===== src/rtl/hash_exact_matcher_pkg.sv =====
// hash_exact_matcher_pkg: shared FSM encodings and descriptor layout for the exact-match lookup.
package hash_exact_matcher_pkg;
  localparam logic [2:0] MTX_STATE_IDLE       = 3'd0;
  localparam logic [2:0] MTX_STATE_LOAD_KEY   = 3'd1;
  localparam logic [2:0] MTX_STATE_HASH       = 3'd2;
  localparam logic [2:0] MTX_STATE_LOAD_ENTRY = 3'd3;
  localparam logic [2:0] MTX_STATE_COMPARE    = 3'd4;
  localparam logic [2:0] MTX_STATE_DONE       = 3'd5;
  localparam int MTX_META_W = 27;
  // Sits directly above base_addr in cfg_data_i, valid at the top.
  typedef struct packed {
    logic       valid;
    logic [7:0] key_off;
    logic [4:0] key_len;
    logic [7:0] entry_len;
    logic [4:0] log2_depth;
  } mtx_meta_t;
endpackage


===== src/rtl/hash_exact_matcher_byte_burst_reader.sv =====
// byte_burst_reader: issues count sequential 1-byte reads from base; first address goes out in the go cycle.
module byte_burst_reader #(
  parameter int ADDR_W = 32,
  parameter int CW = 5
) (
  input  logic              clk,
  input  logic              rst_n,
  input  logic              go,
  input  logic [ADDR_W-1:0] base,
  input  logic [CW-1:0]     count,
  output logic              mem_ce,
  output logic [ADDR_W-1:0] mem_addr,
  output logic              byte_valid,
  output logic [CW-1:0]     byte_idx,
  output logic              done
);
  logic act, last;
  logic [ADDR_W-1:0] base_r;
  logic [CW-1:0] cnt_r, idx, cur_idx, cur_cnt;
  always_comb begin
    cur_idx = go ? '0 : idx;
    cur_cnt = go ? count : cnt_r;
    mem_ce = go | act;
    mem_addr = (go ? base : base_r) + ADDR_W'(cur_idx);
    done = byte_valid & last;
  end
  always_ff @(posedge clk or negedge rst_n)
    if (!rst_n) begin
      act <= 1'b0;
      last <= 1'b0;
      base_r <= '0;
      cnt_r <= '0;
      idx <= '0;
      byte_valid <= 1'b0;
      byte_idx <= '0;
    end else begin
      if (go) begin
        base_r <= base;
        cnt_r <= count;
      end
      idx <= cur_idx + 1'b1;
      act <= mem_ce && (cur_idx + 1'b1 != cur_cnt);
      last <= mem_ce && (cur_idx + 1'b1 == cur_cnt);
      byte_valid <= mem_ce;
      byte_idx <= cur_idx;
    end
endmodule


===== src/rtl/hash_exact_matcher.sv =====
// hash_exact_matcher: exact-match lookup of a packet key in one of several hash tables with linear probing.
module hash_exact_matcher
  import hash_exact_matcher_pkg::*;
#(
  parameter int ADDR_W = 32,
  parameter int KEY_BYTES = 16,
  parameter int NUM_TABLES = 4,
  parameter int NUM_WAYS = 2,
  parameter int PKT_BASE = 14
) (
  input  logic                          clk,
  input  logic                          rst_n,
  input  logic                          start_i,
  input  logic [$clog2(NUM_TABLES)-1:0] tab_id_i,
  output logic                          busy_o,
  input  logic                          cfg_we_i,
  input  logic [$clog2(NUM_TABLES)-1:0] cfg_tab_i,
  input  logic [2*ADDR_W-1:0]           cfg_data_i,
  output logic                          mem_ce_o,
  output logic                          mem_we_o,
  output logic [ADDR_W-1:0]             mem_addr_o,
  output logic [3:0]                    mem_width_o,
  input  logic [31:0]                   mem_data_i,
  output logic                          hash_start_o,
  output logic [8*KEY_BYTES-1:0]        hash_key_o,
  input  logic                          hash_ready_i,
  input  logic [31:0]                   hash_val_i,
  output logic                          match_valid_o,
  output logic                          hit_o,
  output logic                          err_o,
  output logic [$clog2(NUM_WAYS):0]     way_o,
  output logic [ADDR_W-1:0]             val_addr_o
);
  localparam int WW = $clog2(NUM_WAYS) + 1;
  localparam int CW = $clog2(KEY_BYTES + 2);
  localparam int KW = $clog2(KEY_BYTES);
  mtx_meta_t cfg_m [NUM_TABLES];
  logic [ADDR_W-1:0] cfg_b [NUM_TABLES];
  mtx_meta_t d, sel;
  logic [ADDR_W-1:0] d_base, ent_addr, rd_base;
  logic [2:0] state;
  logic kick, occ, mis, bad, ldk, rd_valid, rd_done, unused;
  logic [31:0] bkt, mask;
  logic [WW-1:0] w;
  logic [CW-1:0] rd_cnt, rd_idx;
  logic [0:KEY_BYTES-1][7:0] key;
  always_comb begin
    sel = cfg_m[tab_id_i];
    bad = !sel.valid || sel.key_len == '0 || int'(sel.key_len) > KEY_BYTES;
    mask = (32'd1 << d.log2_depth) - 32'd1;
    ent_addr = d_base + ADDR_W'((bkt + 32'(w)) & mask) * ADDR_W'(d.entry_len);
    ldk = state == MTX_STATE_LOAD_KEY;
    rd_base = ldk ? ADDR_W'(PKT_BASE) + ADDR_W'(d.key_off) : ent_addr;
    rd_cnt = ldk ? CW'(d.key_len) : CW'(d.key_len) + 1'b1;
    hash_start_o = state == MTX_STATE_HASH;
    hash_key_o = key;
    mem_we_o = 1'b0;
    mem_width_o = 4'd1;
    unused = ^{cfg_data_i[2*ADDR_W-1:ADDR_W+MTX_META_W], mem_data_i[31:8], d.valid};
  end
  byte_burst_reader #(.ADDR_W(ADDR_W), .CW(CW)) u_rd (
    .clk(clk), .rst_n(rst_n), .go(kick), .base(rd_base), .count(rd_cnt),
    .mem_ce(mem_ce_o), .mem_addr(mem_addr_o), .byte_valid(rd_valid),
    .byte_idx(rd_idx), .done(rd_done)
  );
  always_ff @(posedge clk or negedge rst_n)
    if (!rst_n)
      for (int i = 0; i < NUM_TABLES; i++) begin
        cfg_m[i] <= '0;
        cfg_b[i] <= '0;
      end
    else if (cfg_we_i) begin
      cfg_m[cfg_tab_i] <= mtx_meta_t'(cfg_data_i[ADDR_W +: MTX_META_W]);
      cfg_b[cfg_tab_i] <= cfg_data_i[ADDR_W-1:0];
    end
  always_ff @(posedge clk or negedge rst_n)
    if (!rst_n) begin
      state <= MTX_STATE_IDLE;
      kick <= 1'b0;
      occ <= 1'b0;
      mis <= 1'b0;
      bkt <= '0;
      w <= '0;
      key <= '0;
      d <= '0;
      d_base <= '0;
      busy_o <= 1'b0;
      match_valid_o <= 1'b0;
      hit_o <= 1'b0;
      err_o <= 1'b0;
      way_o <= '0;
      val_addr_o <= '0;
    end else begin
      kick <= 1'b0;
      case (state)
        MTX_STATE_IDLE: if (start_i) begin
          d <= sel;
          d_base <= cfg_b[tab_id_i];
          busy_o <= 1'b1;
          hit_o <= 1'b0;
          err_o <= bad;
          way_o <= WW'(NUM_WAYS);
          val_addr_o <= '0;
          key <= '0;
          match_valid_o <= bad;
          kick <= !bad;
          state <= bad ? MTX_STATE_DONE : MTX_STATE_LOAD_KEY;
        end
        MTX_STATE_LOAD_KEY: begin
          if (rd_valid) key[KW'(rd_idx)] <= mem_data_i[7:0];
          if (rd_done) state <= MTX_STATE_HASH;
        end
        MTX_STATE_HASH: if (hash_ready_i) begin
          bkt <= hash_val_i & mask;
          w <= '0;
          mis <= 1'b0;
          kick <= 1'b1;
          state <= MTX_STATE_LOAD_ENTRY;
        end
        MTX_STATE_LOAD_ENTRY: begin
          // Byte 0 is the occupied flag; key bytes are compared as they stream in.
          if (rd_valid) begin
            if (rd_idx == '0) occ <= mem_data_i[0];
            else if (mem_data_i[7:0] != key[KW'(rd_idx - 1'b1)]) mis <= 1'b1;
          end
          if (rd_done) state <= MTX_STATE_COMPARE;
        end
        MTX_STATE_COMPARE:
          if (occ && !mis) begin
            hit_o <= 1'b1;
            way_o <= w;
            val_addr_o <= ent_addr + ADDR_W'(d.key_len) + 1'b1;
            match_valid_o <= 1'b1;
            state <= MTX_STATE_DONE;
          end else if (!occ || w == WW'(NUM_WAYS - 1)) begin
            match_valid_o <= 1'b1;
            state <= MTX_STATE_DONE;
          end else begin
            w <= w + 1'b1;
            mis <= 1'b0;
            kick <= 1'b1;
            state <= MTX_STATE_LOAD_ENTRY;
          end
        MTX_STATE_DONE: begin
          match_valid_o <= 1'b0;
          busy_o <= 1'b0;
          state <= MTX_STATE_IDLE;
        end
        default: state <= MTX_STATE_IDLE;
      endcase
    end
endmodule

===== config.mk =====
export PLATFORM = asap7
export DESIGN_NAME = hash_exact_matcher
export DESIGN_NICKNAME = d
export VERILOG_FILES = /design/src/rtl/hash_exact_matcher_pkg.sv /design/src/rtl/hash_exact_matcher_byte_burst_reader.sv /design/src/rtl/hash_exact_matcher.sv
export SDC_FILE = /design/constraint.sdc
export NUM_CORES = 2
export LEC_CHECK = 0
export BUFFER_PORTS_ARGS = -buffer_cell BUFx2_ASAP7_75t_R
export CAP_MARGIN = 15
export CORE_MARGIN = 1.2
export CORE_UTILIZATION = 64
export CORNER = TC
export CTS_CLUSTER_SIZE = 24
export DETAILED_ROUTE_END_ITERATION = 7
export GPL_ROUTABILITY_DRIVEN = 0
export HOLD_SLACK_MARGIN = 6.0
export PLACE_DENSITY = 0.86
export SLEW_MARGIN = 10
export SYNTH_ARGS = -nofsm -noshare
export SYNTH_HDL_FRONTEND = slang
export SYNTH_HIERARCHICAL = 1
export SYNTH_MINIMUM_KEEP_SIZE = 0
export SYNTH_SLANG_ARGS = --single-unit

===== constraint.sdc =====
# times in ps, capacitances in fF
create_clock -name clk -period 2070 [get_ports clk]
set_input_delay 103.5 -clock clk [delete_from_list [all_inputs] [get_ports clk]]
set_output_delay 103.5 -clock clk [all_outputs]
set_load 0.5 [all_outputs]

======== Word level (Yosys, flattened, before mapping) ========
Index checks and enable logic that the tools add are counted.
storage, ports and cells
  output and inout port bits .............. 205
  flip-flop bits (word level) ............. 550
  word-level logic and storage cells ...... 209
  input port bits ......................... 137
operators by class
  reduce and logical (&&, ||, !) cells .... 31
  $lt $le $gt $ge ......................... 7
  add/subtract/negate cells ............... 11
  muxes and demuxes ....................... 65
  bitwise logic cells ..................... 8
  $mul .................................... 1
  equal/unequal tests ..................... 21
  shift operators ......................... 1
operators by type and width
  operator                 number
  $bwmux W128              2
  $mux W128                2
  $pmux W128 S2            1
  $mux W32                 7
  $bwmux W108              1
  $mux W27                 3
  $add A32 B5 Y32          2
  $and A32 B32 Y32         2
  $bmux W32 S2             1
  $demux W32 S2            1
  $pmux W32 S2             1
  $bmux W27 S2             1
  $demux W27 S2            1
  $add A32 B1 Y32 const B  1
  $add A32 B2 Y32          1
  $add A32 B32 Y32         1
  $bmux W8 S4              1
  $demux W8 S4             1
  $mul A32 B8 Y32          1
  $shl A1 B5 Y32 const A   1
  $sub A32 B1 Y32 const B  1
  $mux W8                  3
  $mux W3                  7
  $mux W1                  16
  40 further kinds         86

======== Depth between registers and ports, before layout ========
  depth in word-level cells ............... 10
  depth in mapped cells ................... 35
  gate-level depth less buffers ........... 33

======== Modules after synthesis ========
Netlist, hierarchy kept.
by module, submodules not included
  module              seq. area each (um2)  area each (um2)  cells an instance  times used
  hash_exact_matcher  189.161               507.267          3925               1
  byte_burst_reader   18.954                46.700           331                1

======== Least setup slack after synthesis ========
No wires, ideal clock.
  kind .................................... register to output
  start ................................... reg w[0]
  end ..................................... out mem_addr_o[31]
  cell stages (with the launch flop) ...... 34
  path buffers ............................ 3
  slack ................................... 796.7 ps
  arrival ................................. 1169.8 ps
  required time ........................... 1966.5 ps
  cell sequence ........................... DFFASRHQNx1 BUFx2 OR2x2 FAx1 INVx1 OR4x1 BUFx3 OR2x2 OR3x1 OR2x2 OR3x1 XNOR2x2 OR3x1 BUFx2 NOR2x1 FAx1 FAx1 FAx1 INVx1 FAx1 OR2x2 MAJx2 NAND3x1 AND2x2 OA31x2 AO221x1 AND3x1 XNOR2x2 AND2x2 OR2x2 OA211x2 AND4x1 NAND2x1 XNOR2x2
on the way
  cells in the longest elaborated chain, start to end .. 7
ends and longest elaborated chain
  element                 line                                        source
  start, declared         hash_exact_matcher.sv:44                    logic [WW-1:0] w;
  start signal, assigned  hash_exact_matcher.sv:139                   w <= w + 1'b1;
  $add A32 B2 Y32         hash_exact_matcher.sv:51                    ent_addr = d_base + ADDR_W'((bkt + 32'(w)) & mask) * ADDR_W'(d.entry_len);
  $and A32 B32 Y32        hash_exact_matcher.sv:51
  $mul A32 B8 Y32         hash_exact_matcher.sv:51
  $add A32 B32 Y32        hash_exact_matcher.sv:51
  $mux W32                hash_exact_matcher.sv:53                    rd_base = ldk ? ADDR_W'(PKT_BASE) + ADDR_W'(d.key_off) : ent_addr;
  named net rd_base[28]   hash_exact_matcher.sv:40                    logic [ADDR_W-1:0] d_base, ent_addr, rd_base;
  $mux W32                --
  $add A32 B5 Y32         hash_exact_matcher_byte_burst_reader.sv:24  mem_addr = (go ? base : base_r) + ADDR_W'(cur_idx);
  end, declared           hash_exact_matcher.sv:21                    output logic [ADDR_W-1:0] mem_addr_o,
The timed path passes the listed nets, and every way through them passes these cells.

======== Final worst setup path ========
Same ends and word-level chain as after synthesis.

==> run metrics <==
nets 5221; Arr. time, crit path 1427 ps; drt drc 0; Adder-Cell Fraction of Synth Area 7.580%; fin area 605.2 um^2; WS Path Type flop to output port; Area Growth Syn to Fin 9.241%; Crit Path Max Fanout 8; Synth Register Bits 549; n_diodes 0; Hold Crit Class input port to flop; Synth Instances 4256; cell area after synthesis 554.0 um^2; via count 39.29k; CP startpoint w[0]$_DFFE_PN0P_; die width 31.82 um; post-route minimum period 1530 ps; Final HPWL DP 8.656 mm; share of cells above drive strength 1 24.28%; Hold Violations, Final 0; Initial Utilization 64.67%; LEAKAGE 547.2 nW; DR WL M3 5.958 mm; Root Buffer BUFx8; sequential share of the synthesized area 37.57%; DR WL/cell 2.288 um; Reg clk slew, reported paths 18 ps; post-CTS sizing 0; Final Cycle Share 73.93%; DP Cell Count 5128; slew margin rel. -0.7344%; I/O Buffers 306; Max stage delay cell, worst path FAx1; CORE AREA 856.6 um^2; top sig layer M6; clock insertion delay at the later pin of the skew report 111 ps; Synth top area share 37.57%; crit path capture type output port; Worst VDD drop 0.8634 mV; top post-synthesis cells by area DFFASRHQNx1 (38%), AO21x1 (8.8%), FAx1 (7.0%), NOR2x1 (6.3%), INVx1 (5.0%); CP max stage delay 103 ps; CP Launch Type flop; First-pass DRT Iterations 5; Required @ worst endpoint 1967 ps; Hold Path Depth 3; CTS tree done; cell mode on critical path OR2x2; M2 wire length 3.615 mm; Rows 108; largest net degree at the start of global routing 144; final std cells w/o fill 5188; final WL 11.87 mm; worst reg-to-reg path cell count 25; Die Footprint 1013 um^2; WHS 15.23 ps; Tightest Pin Transition 322.4 ps; M4 Wirelength 1.936 mm; Avg Cell Area, Syn 0.1302 um^2; post-synthesis compound-gate area fraction 17.96%; xor-xnor portion of the synthesized cell area 5.253%; RR Startpoint w[0]$_DFFE_PN0P_; area post-placement 590.4 um^2; post-synth top area cell DFFASRHQNx1; vias in the first global route 34.56k; main combinational cell family by area after synthesis simple AND/OR/NAND/NOR gates; unrepaired setup endpoints after global routing false; CTS Sinks 549; setup TNS 0 ps; vias per cell 7.573; failing checks slew limit; run status complete, but fails checks; First DRT Iteration DRCs 1220; Ys Warns 33; Power Density 1022 nW/um^2; fmax 0.6534 GHz; gr ovfl total 0; H-tree Lvls 1; Simple-Gate Fraction of Synth Area 22.70%; commonest non-fill, non-tap cell in the layout INVx1; unique cell type count in the Yosys netlist 43; overall power 0.6185 mW; first-pass GRT wire length 18.37 mm; skew final 14.35 ps; clk buf depth 3; gr usage total 13.79%; Routed Antenna Nets 0; die height 31.82 um; most frequent cells in the layout INVx1 (635), AO21x1 (558), TIEHIx1 (550), DFFASRHQNx1 (549), NOR2x1 (397); Max-Cap Viols 0; min-delay src hash_val_i[5]; Num CTS Buffers 30; Final setup viols 0; fin. max-slew vios 7; # IOs 342
## where the power goes
group / internal (mW) / total [mW] / switching [mW]
registers: 0.278 / 0.295 / 0.0172
clock network: 0.120 / 0.233 / 0.113
logic: 0.0456 / 0.0908 / 0.0447
## registers in the layout, indices dropped and copies added (netlist names), 2 cells and up
name	cells
d_base	32
u_rd/idx	5
cfg_b	128
way_o	2
d	26
w	2
u_rd/byte_idx	5
hash_key_o	128
u_rd/cnt_r	5
cfg_m	108
u_rd/base_r	32
state	3
bkt	31
val_addr_o	32
## per-layer routing
layer	vias up	GRT usage (%)
M7	-	0
M4	299	3.397
M3	3552	28.75
M2	21420	33.20
M1	14020	-
M5	8	2.267
M6	0	0
## Yosys cell counts, drive strengths merged
cell / n
NAND2: 198
AND2: 163
AOI211: 6
AND3: 75
AO221: 9
TIELO: 1
FA: 189
OAI21: 62
OAI22: 12
OR5: 11
DFFASRHQN: 549
AO22: 2
OA211: 139
AOI21: 65
INV: 638
TIEHI: 2
AND4: 28
NOR3: 8
AOI221: 3
OA22: 6
OA21: 96
AND5: 9
AO21: 558
NAND3: 11
AO32: 9
XNOR2: 123
AOI22: 3
OR3: 291
OA31: 4
NOR2: 397
OR2: 175
MAJ: 26
AO211: 4
AO31: 3
XOR2: 58
BUF: 287
OR4: 36
## cell type report
cell class / count / area [um^2]
tie cells: 554 / 24.23
clock inverters: 13 / 1.895
flip-flops and latches: 549 / 208.1
clock buffers: 41 / 11.34
repair buffers: 343 / 27.37
well taps: 271 / 7.902
fillers: 4274 / 251.4
multi-input cells: 2779 / 296.3
inverters: 638 / 27.98
## path summary, 6_finish.rpt
check                                        endpoint  slack, ps
setup / recovery                       mem_addr_o[31]        540
hold / removal                     bkt[5]$_DFFE_PN0P_         15
setup reg to reg           val_addr_o[29]$_DFFE_PN0P_        809
hold reg to reg                   u_rd/last$_DFF_PN0_         58
max in group asynchronous      cfg_b[103]$_DFFE_PN0P_       1712
min in group asynchronous  hash_key_o[47]$_DFFE_PN0P_         23
## kinds of logic (layout without fill, tap and decap cells)
kind of cell,after synthesis,count (layout)
other cells,3,554
flops,549,549
compound gates,981,981
buf+inv,925,1035
simple gates,1402,1402
fa+ha+maj,215,215
xor+xnor,181,181
## through the flow
step,utilization [%],setup slack (ps)
6_report,70.65,539.6
5_1_grt,70.65,499.0
4_1_cts,70.48,546.8
3_5_place_dp,68.92,661.7
3_3_place_gp,68.92,680.5
2_1_floorplan,-,796.7
## what timing repair did
action | 4_1_cts | 5_1_grt
setup endpoints to repair | 0 | 0
hold buffers | 2 | 1
setup buffers | 0 | 0
endpoints found under the hold margin | 8 | 9
## critical path: cells and delay by family, from the launching register on
kind            cells  cell delay, ps
compound gates      4             127
simple gates       15             518
fa+ha+maj           5             305
buf+inv             4              93
xor+xnor            4             173
flops               1              95
Note: power is estimated with default switching activity, not from simulation.
